<file path="src/rtl/product_bcd_converter_if.sv">
// Handshake and data bundle between the multiplier top level and the BCD converter.
//   start : one-cycle conversion request (master -> slave)
//   bin   : unsigned binary value to convert (master -> slave)
//   busy  : conversion in progress (slave -> master)
//   done  : one-cycle pulse, bcd just updated (slave -> master)
//   bcd   : packed BCD result, ones digit in [3:0] (slave -> master)
interface product_bcd_converter_if #(
  parameter int unsigned WIDTH  = 16,
  parameter int unsigned DIGITS = 5
);
  logic                  start;
  logic [WIDTH-1:0]      bin;
  logic                  busy;
  logic                  done;
  logic [4*DIGITS-1:0]   bcd;

  modport master (output start, bin, input busy, done, bcd);
  modport slave  (input start, bin, output busy, done, bcd);
endinterface

</file>
<file path="src/rtl/product_bcd_converter.sv">
// Iterative double-dabble binary-to-BCD converter for the multiplier display path.
//   CLOCK_50 : system clock, rising edge
//   reset_n  : asynchronous active-low reset
//   bus      : slave side of product_bcd_converter_if (start/bin in, busy/done/bcd out)
// One WIDTH-bit value is converted in WIDTH cycles; the last result is held on bcd.
module product_bcd_converter #(
  parameter int unsigned WIDTH  = 16,
  parameter int unsigned DIGITS = 5
) (
  input  logic                     CLOCK_50,
  input  logic                     reset_n,
  product_bcd_converter_if.slave   bus
);

  localparam int unsigned BCD_W = 4 * DIGITS;
  localparam int unsigned REG_W = BCD_W + WIDTH;
  localparam int unsigned CNT_W = $clog2(WIDTH);

  typedef enum logic {IDLE, CONVERT} state_t;

  state_t             state_q, state_d;
  logic [CNT_W-1:0]   cnt_q, cnt_d;
  logic [REG_W-1:0]   work_q, work_d;
  logic [REG_W-1:0]   adj;
  logic [BCD_W-1:0]   bcd_q, bcd_d;
  logic               busy_q, busy_d;
  logic               done_q, done_d;

  // State and output registers
  always_ff @(posedge CLOCK_50 or negedge reset_n) begin
    if (!reset_n) begin
      state_q <= IDLE;
      cnt_q   <= '0;
      work_q  <= '0;
      bcd_q   <= '0;
      busy_q  <= 1'b0;
      done_q  <= 1'b0;
    end else begin
      state_q <= state_d;
      cnt_q   <= cnt_d;
      work_q  <= work_d;
      bcd_q   <= bcd_d;
      busy_q  <= busy_d;
      done_q  <= done_d;
    end
  end

  // Next-state logic and one add-3/shift iteration per CONVERT cycle
  always_comb begin
    state_d = state_q;
    cnt_d   = cnt_q;
    work_d  = work_q;
    bcd_d   = bcd_q;
    busy_d  = busy_q;
    done_d  = 1'b0;
    adj     = work_q;

    // Each digit is <= 9 before the add, so the +3 never carries out of its nibble
    for (int i = 0; i < int'(DIGITS); i++) begin
      if (work_q[WIDTH + 4*i +: 4] >= 4'd5) begin
        adj[WIDTH + 4*i +: 4] = work_q[WIDTH + 4*i +: 4] + 4'd3;
      end
    end

    case (state_q)
      IDLE: begin
        if (bus.start) begin
          work_d  = {BCD_W'(0), bus.bin};
          cnt_d   = '0;
          busy_d  = 1'b1;
          state_d = CONVERT;
        end
      end
      CONVERT: begin
        work_d = adj << 1;
        cnt_d  = cnt_q + CNT_W'(1);
        if (cnt_q == CNT_W'(WIDTH - 1)) begin
          bcd_d   = work_d[REG_W-1 -: BCD_W];
          done_d  = 1'b1;
          busy_d  = 1'b0;
          state_d = IDLE;
        end
      end
      default: state_d = IDLE;
    endcase
  end

  assign bus.busy = busy_q;
  assign bus.done = done_q;
  assign bus.bcd  = bcd_q;

endmodule
</file>
<file path="src/flat_wrapper.sv">
// flat-port wrapper written by rule: the top's interface ports become plain ports
module product_bcd_converter_flat 
#(
  parameter int unsigned WIDTH  = 16,
  parameter int unsigned DIGITS = 5
)
  (CLOCK_50, reset_n, bus_start, bus_bin, bus_busy, bus_done, bus_bcd);
  product_bcd_converter_if #(.WIDTH(WIDTH), .DIGITS(DIGITS)) bus_i ();
  input  logic CLOCK_50;
  input  logic reset_n;
  input wire logic [$bits(bus_i.start)-1:0] bus_start;
  input wire logic [$bits(bus_i.bin)-1:0] bus_bin;
  output wire logic [$bits(bus_i.busy)-1:0] bus_busy;
  output wire logic [$bits(bus_i.done)-1:0] bus_done;
  output wire logic [$bits(bus_i.bcd)-1:0] bus_bcd;
  assign bus_i.start = bus_start;
  assign bus_i.bin = bus_bin;
  assign bus_busy = bus_i.busy;
  assign bus_done = bus_i.done;
  assign bus_bcd = bus_i.bcd;
  product_bcd_converter #(.WIDTH(WIDTH), .DIGITS(DIGITS)) u_core (.CLOCK_50(CLOCK_50), .reset_n(reset_n), .bus(bus_i));
endmodule
</file>
<file path="config.mk">
export PLATFORM = asap7
export DESIGN_NAME = product_bcd_converter_flat
export DESIGN_NICKNAME = d
export VERILOG_FILES = /design/src/rtl/product_bcd_converter_if.sv /design/src/rtl/product_bcd_converter.sv /design/src/flat_wrapper.sv
export SDC_FILE = /design/constraint.sdc
export NUM_CORES = 1
export LEC_CHECK = 0
export BUFFER_PORTS_ARGS = -buffer_cell BUFx2_ASAP7_75t_R
export CAP_MARGIN = 20
export CORE_AREA = 1.5 1.5 12.9 13.1
export CORNER = TC
export DETAILED_ROUTE_END_ITERATION = 10
export DIE_AREA = 0 0 14.4 14.6
export PLACE_DENSITY = 0.62
export SLEW_MARGIN = 25
export SYNTH_ARGS = -nofsm -noshare
export SYNTH_HDL_FRONTEND = slang
export SYNTH_SLANG_ARGS = --single-unit
export TNS_END_PERCENT = 5
</file>
<file path="constraint.sdc">
# times in ps, capacitances in fF
create_clock -name CLOCK_50 -period 620 [get_ports CLOCK_50]
set_input_delay 31 -clock CLOCK_50 [delete_from_list [all_inputs] [get_ports CLOCK_50]]
set_output_delay 31 -clock CLOCK_50 [all_outputs]
set_load 2 [all_outputs]
</file>
; Word-level counts from Yosys, hierarchy flattened
; Cells that the tools add are included.
[totals]
regBits = 63
input_bits = 19
output_inout_bits = 22
wordCells = 40
[op_classes]
add_sub_neg = 6
n_lt_le_gt_ge = 5
eq_ne = 3
n_mux = 17
bitwise = 1
reduce_logical = 2
[ops]
columns = cell, n
row1 = $pmux W36 S2, 1
row2 = $mux W36, 1
row3 = $ge A4 B3 Y1 const B, 5
row4 = $mux W4, 5
row5 = $add A4 B2 Y4 const B, 4
row6 = $pmux W4 S2, 1
row7 = $mux W1, 6
row8 = $add A4 B1 Y4 const B, 1
row9 = $eq A4 B4 Y1 const B, 1
row10 = $ne A2 B2 Y1 const B, 2
row11 = $pmux W1 S2, 2
row12 = $reduce_and A2 Y1, 2
row13 = $add A3 B2 Y3 const B, 1
row14 = $mux W3, 1
row15 = $not A1 Y1, 1

; Logic depth before layout (Yosys ltp)
; Gate-level depths: netlist (run 1).
[depth]
ltp_word = 3
depth_mapped = 5
ltp_nobuf = 3

; Worst setup path after synthesis (run 1)
; OpenSTA, ideal clock, no wires.
[synth_path]
path_kind = register to register
from = register u_core.cnt_q[1]
to = register u_core.bcd_q[1], in the netlist u_core.bus.bcd[1]
setup_time_ps = 26.9
t_arrival_ps = 210.0
required_time_ps = 593.1
path_slack_ps = 383.0
path_stages_with_launch = 6
path_buffers = 2
period_less_slack_ps = 237.0
path_cell_list = DFFASRHQNx1 OR5x1 BUFx6f BUFx12f OR3x1 OAI21x1
[synth_via]
elab_chain_cells = 2
[synth_rtl]
columns = element, line_no
row1 = "start, declared", product_bcd_converter.sv:22  ; logic [CNT_W-1:0] cnt_q, cnt_d;
row2 = "start signal, assigned", product_bcd_converter.sv:40  ; cnt_q <= cnt_d;
row3 = $eq A4 B4 Y1, product_bcd_converter.sv:77  ; if (cnt_q == CNT_W'(WIDTH - 1)) begin
row4 = $reduce_and A2 Y1 (no line), n/a
row5 = "end signal, assigned", product_bcd_converter.sv:35  ; bcd_q <= '0;
row6 = "end signal, assigned", product_bcd_converter.sv:42  ; bcd_q <= bcd_d;
row7 = "end, declared", product_bcd_converter.sv:25  ; logic [BCD_W-1:0] bcd_q, bcd_d;
; No other way between the ends.
; A chain may end at the register's enable or synchronous reset.

; Worst setup path in the final report (run 1)
[layout_path]
from = register u_core.state_q
to = register u_core.work_q[32]
[layout_via]
elab_chain_cells = 2
word_cells_on_any_way = 3
classes_between = eq/ne (1) / mux (1) / bitwise (1)
[layout_rtl]
columns = element, line_no
row1 = "start, declared", product_bcd_converter.sv:21  ; state_t state_q, state_d;
row2 = "start signal, assigned", product_bcd_converter.sv:39  ; state_q <= state_d;
row3 = $not A1 Y1, product_bcd_converter.sv:65  ; case (state_q)
row4 = $pmux W36 S2 or $ne A2 B2 Y1 (tied branches), n/a
row5 = "end signal, assigned", product_bcd_converter.sv:41  ; work_q <= work_d;
row6 = "end, declared", product_bcd_converter.sv:23  ; logic [REG_W-1:0] work_q, work_d;
; Several ways; a longest one is shown, not always the timed one.

==> metrics, run 1 <==
Pleak 35.13 nW; sequential cell area fraction in the yosys report 0.4699; first-iteration detailed-routing DRC count 95; share of total power consumed by net switching 0.3902; root buffer cell BUFx4; failing checks negative hold slack; Slew Viols, Final 0; Routed M2 length 368 um; number of setup violations in the final report 0; Clock Pin Slew Worst Setup and Hold Paths 20 ps; combinational cell fraction of total power 0.487; TritonCTS buffer count 9; total number of placement rows 42; master of the slowest instance on the critical path INVx2; Clock Latency Late Sink 61 ps; count of instances resized after the clock tree is built 0; gr ovfl total 0; RSZ-0062 raised after global routing no; overall power 0.7100 mW; starting density of the core 0.3952; kind of launch point of the worst setup path register; Min Clock Period, post-route 343.8 ps; number of nets at the end of the flow 436; width of the die 14.40 um; growth of design area from synthesis to finish 16.21%; kind of capture point of the worst setup path register; pin count of the biggest net entering global routing 64; delay-heaviest family, CP buffers and inverters; Slew Limit Headroom 0.1850; Synth Register Bits 63; share of the synthesized area in the top cell type 0.4699; Detail Placement HPWL 584.3 um; Crit Path Max Fanout 49; power density over the cells 12020 mW/mm^2; buffer and inverter count on the worst path 2; most used standard cells in the synthesized netlist DFFASRHQNx1, NAND2x1, INVx1; via count 3161; worst path cell trace BUFx3 -> INVx2 -> OR3x1 -> OAI21x1; Syn Inst Count 320; endpoint arrival time on the critical path 383 ps; Period Utilization, post-route 0.5545; total number of H-tree levels 3; fmax 2909 MHz; Synth warnings 1; sum of M3 wire segment lengths after detailed routing 412 um; amount of wire on M4 after detailed routing 65 um; leading cell type by number of instances after synthesis DFFASRHQNx1; Worst Setup Path Type register to register; input/output buffers 40; overall track demand over capacity in global routing 0.05310; Worst Hold Margin -4.542 ps; TNS Setup 0 ps; CTS tree done; slew at the pin closest to its max-slew limit 260.8 ps; path type of the worst min-delay path primary input to async pin; biggest area consumer among synthesized cells DFFASRHQNx1; Post-synth ARST share 1.000; number of primary I/O pins 41; via count of the first global-routing pass 2996; mean routed wirelength per cell 1.726 um; number of nets with antenna violations after detailed routing 0; CTS Buffer Depth 2; internal cell power 0.4329 mW; global-route wire length before repair 1448 um; antenna fix cells 0; worst setup skew after layout 3.485 ps; Placer Congestion 0.5017; worst IR drop on VDD 0.002041 V; number of remaining DRC errors 0; mean post-synth cell area 0.1588 um^2; Crit path required time 659 ps; part of the total power dissipated in sequential elements 0.391; Critical Path Max Stage Delay 106 ps; post-DR vias/cell 6.272; outcome finished, violations left; count of max-cap constraint violations 0; switching power summed over all nets 0.2770 mW; Post-Syn Area 50.83 um^2; CORE AREA 128.6 um^2; clock group share of total power 0.121; top flip-flop cell by instance count after synthesis DFFASRHQNx1; DIE AREA 210.2 um^2; Initial DRT Pass Iterations 2; fraction of final layout cells sized beyond drive strength 1 0.2952; Num Clock Sinks 63; top area cells in the synthesized netlist DFFASRHQNx1, OA31x2, NAND2x1, AOI21x1, OA211x2; Routed Wire Length 870 um; distinct cell type count after synthesis 26; final hold violations 2; height of the die 14.60 um
[routing by layer]
layer,part of all wire,up-vias,global-route usage
M2,0.42,1806,0.1178
M4,0.075,29,0.02233
M3,0.47,118,0.09959
M1,-,1208,-
M6,0,0,0
M5,0.028,0,0.02134
M7,0,-,0
[worst paths after layout]
path,to,start,cells after the start,slack [ps]
max reg2reg,u_core.work_q[32],u_core.state_q,4,276
max,u_core.work_q[32],u_core.state_q,4,276
max in group asynchronous,u_core.work_q[9],reset_n,2,543
min reg2reg,u_core.work_q[5],u_core.work_q[4],1,54
min,u_core.work_q[25],reset_n,2,-5
min in group CLOCK_50,u_core.work_q[4],bus_bin[4],4,10
[cells in the final DEF (no fill, tap or decap)]
cell type	n
BUFx10	1
OA211x2	17
TIEHIx1	63
INVx1	36
XNOR2x2	4
BUFx8	2
BUFx6f	2
OAI21x1	16
AOI22x1	1
NOR2x1	17
AOI21x1	28
OA31x2	27
AO31x2	1
BUFx4	9
AO22x2	1
OR5x1	1
BUFx3	3
INVx2	2
DFFASRHQNx1	63
AND3x1	7
OA21x2	4
AND2x2	7
OR4x1	1
BUFx2	43
OR3x1	7
OR2x2	1
NAND2x1	40
AO21x1	16
[layout make-up]
type,count,area (um^2)
tie,63,2.756
sequential,63,23.88
fill,644,69.53
multi-input combinational,196,23.12
tap,84,2.449
timing repair buffer,46,3.543
clock buffer,14,1.618
inverter,38,1.691
[cells by family (layout without fill, tap and decap cells)]
kind of cell    after synthesis  in the layout  synth area share
other cells                   1             63         0.0008606
compound gates              111            111            0.3021
flops                        63             63            0.4699
xor+xnor                      4              4           0.01262
simple gates                 81             81            0.1403
buf+inv                      60             98           0.07430
[metrics by stage]
step,worst slack (ps),utilization,hold WS (ps),instances,area (um^2)
floorplan,383.0,-,9.837,382,53.54
global placement,276.3,0.4439,55.41,487,57.08
detailed placement,268.9,0.4439,56.15,487,57.08
CTS,266.8,0.4570,7.528,502,58.77
global route,263.0,0.4593,3.657,504,59.06
finish,276.2,0.4593,-4.542,504,59.06
[power by group through the flow]
stage	sequential (mW)	combinational [mW]	clock, mW
final	0.278	0.346	0.0862
after CTS	0.278	0.348	0.0881
after global placement	0.281	0.343	0
after global routing	0.283	0.366	0.0929
after detailed placement	0.281	0.347	0
after floorplan	0.266	0.314	0
[registers in the layout (all words and copies together), names as in the netlist]
name	flops
u_core.bus.bcd	20
u_core.work_q	36
u_core.state_q	1
u_core.bus.busy	1
u_core.bus.done	1
u_core.cnt_q	4
[timing repair]
action	CTS	global route
setup buffers	0	0
hold buffers	1	0
hold endpoints to repair	1	0
(Power assumes the default switching activity.)
==> run 2, diff against run 1 <==
- ABC_AREA: default -> 1
- CORE_AREA: 1.5 1.5 12.9 13.1 -> 1.5 1.5 12.7 12.9
- DIE_AREA: 0 0 14.4 14.6 -> 0 0 14.2 14.4
- clock period: 620 -> 330 ps (I/O delays scaled with it)
==> metrics, run 2 <==
total number of H-tree levels 3 (unchanged); most frequent standard cell in the layout excluding fill and tap cells BUFx2; register with the most flip-flops u_core.work_q; worst setup path endpoint u_core.work_q[28]; number of primary I/O pins 41 (unchanged); worst-case setup slack after placement 81.02 ps (-187.9 ps); power density over the cells 21930 mW/mm^2 (+82%); top area cells in the synthesized netlist DFFASRHQNx1, OAI21x1, INVx1, NAND2x1, AO221x1; worst path cell trace INVx5 -> NOR2x1 -> INVx1 -> OAI22x1; Final WS setup 77.03 ps (-199.2 ps); TNS Setup 0 ps (unchanged); number of remaining DRC errors 0 (unchanged); input/output buffers 40 (unchanged); mean routed wirelength per cell 1.587 um (-8.0%); global-route wire length before repair 1427 um (-1.5%); path type of the worst min-delay path primary input to register; CTS tree done; number of nets at the end of the flow 475 (+8.9%); count of instances resized after the clock tree is built 0 (unchanged); post-DR vias/cell 5.934 (-5.4%); CTS Buffer Depth 2 (unchanged); Slew Viols, Final 0 (unchanged); Synth warnings 1 (unchanged); worst setup skew after layout 3.336 ps (-0.1490 ps); via count 3222 (+1.9%); Min Clock Period, post-route 253.0 ps (-90.84 ps); CORE AREA 123.7 um^2 (-3.8%); sequential cell area fraction in the yosys report 0.4934 (+0.02349); Routed Wire Length 862 um (-0.92%); number of setup buffers added after CTS 0 (unchanged); Clock Latency Late Sink 62 ps (about the same); distinct cell type count after synthesis 27 (+3.8%); M2 capacity usage during global routing 0.1226 (+0.004774); gr ovfl total 0 (unchanged); outcome finished clean; mean post-synth cell area 0.1499 um^2 (-5.6%); fraction of final layout cells sized beyond drive strength 1 0.2603 (-0.03493); master of the slowest instance on the critical path DFFASRHQNx1; worst IR drop on VDD 0.007119 V (+250%); number of nets with antenna violations after detailed routing 0 (unchanged); width of the die 14.20 um (-1.4%); final hold violations 0 (-2); Num Clock Sinks 63 (unchanged); Syn Inst Count 323 (+0.94%); flip-flop count of the largest register after layout 36 (unchanged); TritonCTS buffer count 9 (unchanged); fmax 3953 MHz (+36%); Reg-to-Reg Start u_core.state_q; endpoint arrival time on the critical path 292 ps (-91 ps); kind of launch point of the worst setup path register; startpoint of the most critical setup path u_core.state_q; Clock Pin Slew Worst Setup and Hold Paths 21 ps (about the same); growth of design area from synthesis to finish 23.28%; starting density of the core 0.3912 (-0.004047); overall track demand over capacity in global routing 0.05397 (+0.0008711); height of the die 14.40 um (-1.4%); Crit Path Max Fanout 17 (-65%); RSZ-0062 raised after global routing no; leading cell type by number of instances after synthesis DFFASRHQNx1; root buffer cell BUFx4; terminus of the critical flop-to-flop path u_core.work_q[28]; Post-synth ARST share 1.000 (unchanged); most used standard cells in the synthesized netlist DFFASRHQNx1, INVx1, OAI21x1; via count of the first global-routing pass 3015 (+0.63%); Placer Congestion 0.5005 (-0.24%); biggest area consumer among synthesized cells DFFASRHQNx1; Crit path required time 369 ps (-290 ps); share of the synthesized area in the top cell type 0.4934 (+0.02349); Period Utilization, post-route 0.7666 (+0.2120); global routing usage on M3 0.1023 (+0.002718); Critical Path Max Stage Delay 76 ps (-29 ps); Pleak 36.13 nW (+2.9%); Slew Limit Headroom 0.4940 (+0.3091); total number of placement rows 41 (-2.4%); antenna fix cells 0 (unchanged); routing usage on M4 0.01732 (-0.005018); slew at the pin closest to its max-slew limit 161.9 ps (-98.91 ps); Initial DRT Pass Iterations 4 (+2); Post-Syn Area 48.41 um^2 (-4.8%); minimum setup slack among reg-to-reg paths 77 ps (-199 ps); top flip-flop cell by instance count after synthesis DFFASRHQNx1; worst-case reg-to-reg path depth 4 (unchanged); highest-utilization routing layer at the global route stage M2; first-iteration detailed-routing DRC count 79 (-17%); Detail Placement HPWL 603.5 um (+3.3%); count of max-cap constraint violations 0 (unchanged); Synth Register Bits 63 (unchanged); kind of capture point of the worst setup path register; Worst Setup Path Type register to register; top library cells by usage in the layout, fill and taps aside BUFx2, DFFASRHQNx1, TIEHIx1, INVx1, OAI21x1; number of setup violations in the final report 0 (unchanged); pin count of the biggest net entering global routing 36 (-44%); DIE AREA 204.5 um^2 (-2.7%)
run 2: changes by cell type after synthesis, moves of 3 or more:
cell and delta:
AND2x2 -6, AND3x1 -6, AO21x1 -10, AO221x1 +15
AOI21x1 -12, INVx1 +22, NAND2x1 -14, NOR2x1 +3
OA211x2 -17, OA31x2 -27, OAI21x1 +43, OAI22x1 +4
OR2x2 +3, XOR2x2 +6
run 2: layout make-up:
| class | count | area, um^2 |
|---|---|---|
| inverter | 61 | 2.756 |
| clock inverter | 4 | 0.3062 |
| fill | 629 | 64.06 |
| clock buffer | 12 | 1.502 |
| sequential | 63 | 23.88 |
| tie | 63 | 2.756 |
| tap | 82 | 2.391 |
| multi-input combinational | 175 | 19.81 |
| timing repair buffer | 83 | 6.269 |
run 2: per-layer routing:
| metal | wire [um] | vias to the layer above |
|---|---|---|
| M1 | - | 1240 |
| M2 | 338 | 1794 |
| M3 | 419 | 148 |
| M4 | 60 | 40 |
| M5 | 44 | 0 |
| M6 | 0 | 0 |
| M7 | 0 | - |
run 2: how the worst min path moves through the flow:
stage	from	end	slack, ps	cells past startpoint
6_report	bus_start	u_core.work_q[33]	6	4
5_1_grt	bus_bin[0]	u_core.work_q[0]	4	4
4_1_cts	bus_start	u_core.work_q[17]	4	4
3_5_place_dp	bus_bin[0]	u_core.work_q[0]	43	2
3_3_place_gp	bus_bin[0]	u_core.work_q[0]	42	2
2_1_floorplan	reset_n	u_core.bus.bcd[0]	-5	0
run 2: timing repair:
item | 4_1_cts | 5_1_grt
endpoints found under the hold margin | 57 | 0
endpoints found under the setup margin | 0 | 0
hold buffers | 36 | 0
run 2: metrics by stage:
stage / power, mW / util / area [um^2] / cells / hold WS, ps
2_1_floorplan: 1.056 / - / 51.12 / 385 / -4.663
3_3_place_gp: 1.132 / 0.4464 / 55.24 / 491 / 41.53
4_1_cts: 1.322 / 0.4823 / 59.68 / 543 / 4.208
6_report: 1.309 / 0.4823 / 59.68 / 543 / 6.454
3_5_place_dp: 1.141 / 0.4464 / 55.24 / 491 / 42.66
5_1_grt: 1.369 / 0.4823 / 59.68 / 543 / 3.910
run 2: critical path: cells and delay by family (launching register included):
kind	cells	cell delay (ps)
flip-flops	1	76
buffers and inverters	2	69
AO/OA/AOI/OAI	1	26
AND/OR/NAND/NOR	1	58
run 2: logic make-up (layout without fill, tap and decap cells):
kind of cell           Yosys count  after routing  share of synthesized area
buffers and inverters           84            160                    0.09639
XOR/XNOR                        10             10                    0.03313
AO/OA/AOI/OAI                  105            105                     0.2608
flip-flops                      63             63                     0.4934
other                            1             63                  0.0009036
AND/OR/NAND/NOR                 60             60                     0.1154
run 2: report_power, final:
part           internal, mW  switching (mW)  leakage, nW
logic                 0.277           0.398         23.4
clock network        0.0892          0.0846         2.26
registers             0.364          0.0969         10.5
total                 0.730           0.579         36.1
==> run 3, diff against run 2 <==
- PLACE_DENSITY: 0.62 -> 0.64
- clock period: 330 -> 220 ps (I/O delays scaled with it)
==> metrics, run 3 (synthesized netlist as in run 2, its figures left out) <==
starting density of the core 0.3912 (unchanged); fmax 4700 MHz (+19%); failing checks negative hold slack; final cell area excluding filler cells 60.75 um^2 (+1.8%); cell area after placement 56.21 um^2 (+1.7%); power density over the cells 32890 mW/mm^2 (+50%); number of primary I/O pins 41 (unchanged); overall track demand over capacity in global routing 0.05585 (+0.001875); Worst Setup Path Type register to register; growth of design area from synthesis to finish 25.51%; width of the die 14.20 um (unchanged); most frequent standard cell in the layout excluding fill and tap cells BUFx2; kind of capture point of the worst setup path register; gr ovfl total 0 (unchanged); Initial DRT Pass Iterations 2 (-2); outcome finished, violations left; Worst Hold Margin -0.1547 ps (-6.609 ps); post-DR vias/cell 5.953 (+0.32%); Slew Viols, Final 0 (unchanged); number of setup violations in the final report 0 (unchanged); Num Clock Sinks 63 (unchanged); buffer and inverter count on the worst path 2 (unchanged); number of nets with antenna violations after detailed routing 0 (unchanged); pin count of the biggest net entering global routing 64 (+78%); Pleak 38.15 nW (+5.6%); worst path cell trace INVx5 -> NOR2x1 -> BUFx6f -> AO221x1; Clock Latency Late Sink 61 ps (about the same); height of the die 14.40 um (unchanged); via count 3292 (+2.2%); input/output buffers 40 (unchanged); Min Clock Period, post-route 212.8 ps (-40.21 ps); Routed Wire Length 885 um (+2.7%); number of remaining DRC errors 0 (unchanged); kind of launch point of the worst setup path register; Crit Path Max Fanout 21 (+4); DIE AREA 204.5 um^2 (unchanged); Clock Pin Slew Worst Setup and Hold Paths 21 ps (about the same); root buffer cell BUFx4; CTS Buffer Depth 2 (unchanged); area taken by flip-flops and latches 23.88 um^2 (unchanged); flip-flop count of the largest register after layout 36 (unchanged); Critical Path Max Stage Delay 80 ps (+4 ps); number of setup buffers added after CTS 0 (unchanged); Placer Congestion 0.4988 (-0.34%); master of the slowest instance on the critical path DFFASRHQNx1; antenna fix cells 0 (unchanged); slew at the pin closest to its max-slew limit 115.9 ps (-46.00 ps); via count of the first global-routing pass 3082 (+2.2%); global-route wire length before repair 1485 um (+4.1%); Crit path required time 263 ps (-106 ps); number of nets at the end of the flow 485 (+2.1%); CORE AREA 123.7 um^2 (unchanged); first-iteration detailed-routing DRC count 48 (-39%); fraction of final layout cells sized beyond drive strength 1 0.2760 (+0.01570); endpoint arrival time on the critical path 256 ps (-36 ps); worst IR drop on VDD 0.01112 V (+56%); TritonCTS buffer count 9 (unchanged); Multi-input gate area 19.81 um^2 (unchanged); final hold violations 1 (+1); Detail Placement HPWL 602.2 um (-0.22%); Filler Cell Count 641 (+1.9%); count of max-cap constraint violations 0 (unchanged); delay-heaviest family, CP flip-flops; Slew Limit Headroom 0.6378 (+0.1437); mean routed wirelength per cell 1.600 um (+0.81%); worst setup skew after layout 4.117 ps (+0.7804 ps); path type of the worst min-delay path primary input to async pin; Period Utilization, post-route 0.9671 (+0.2005); total number of H-tree levels 3 (unchanged); top library cells by usage in the layout, fill and taps aside BUFx2, DFFASRHQNx1, TIEHIx1, INVx1, OAI21x1; total number of placement rows 41 (unchanged); register with the most flip-flops u_core.work_q; CTS tree done
run 3: changes by cell type in the layout (fill, tap and decap cells not counted), sizes merged:
cell,previous run,this run
BUF,95,107
INV,65,63
run 3: worst paths after layout:
kind	from	endpoint	slack, ps	cells past startpoint
setup / recovery	u_core.state_q	u_core.work_q[4]	7	4
hold / removal	reset_n	u_core.bus.bcd[10]	-0.2	4
setup reg to reg	u_core.state_q	u_core.work_q[4]	7	4
hold reg to reg	u_core.work_q[15]	u_core.bus.bcd[0]	53	1
max in group asynchronous	reset_n	u_core.bus.bcd[1]	179	4
min in group CLOCK_50	bus_bin[0]	u_core.work_q[0]	5	4
run 3: metal layers:
metal,wire [um],share of wire,vias to the layer above,GRT usage
M3,441,0.50,128,0.1063
M2,345,0.39,1868,0.1277
M7,0,0,-,0
M6,0,0,0,0
M1,-,-,1260,-
M5,44,0.050,0,0.02708
M4,54,0.061,36,0.01417
run 3: area by class of cell:
type / instances / share of cell area
Clock buffer: 14 / 0.02664
Multi-Input combinational cell: 175 / 0.3261
Tie cell: 63 / 0.04536
Clock inverter: 2 / 0.002400
Inverter: 61 / 0.04584
Timing Repair Buffer: 93 / 0.1212
Tap cell: 82 / 0.03936
Sequential cell: 63 / 0.3931
run 3: what timing repair did:
item,CTS,global route
setup endpoints to repair,0,20
resized for setup,0,3
endpoints found under the hold margin,84,0
hold buffers,37,0
run 3: tightest hold or removal path: cells and delay by family:
| kind | cells | cell delay [ps] |
|---|---|---|
| buf+inv | 4 | 84 |
run 3: stage by stage:
stage / setup slack [ps] / util / TNS (ps) / std cells / total power [mW]
floorplan: 0.9732 / - / 0 / 385 / 1.586
global placement: 5.054 / 0.4542 / 0 / 500 / 1.729
detailed placement: 2.543 / 0.4542 / 0 / 500 / 1.746
CTS: 2.459 / 0.4903 / 0 / 553 / 2.007
global route: -0.5206 / 0.4910 / -0.5206 / 553 / 2.091
finish: 7.244 / 0.4910 / 0 / 553 / 1.998
run 3: where the power goes:
part           switching (mW)  internal, mW  leakage, nW
combinational           0.614         0.446         25.5
clock                   0.118         0.135         2.15
sequential              0.139         0.546         10.5
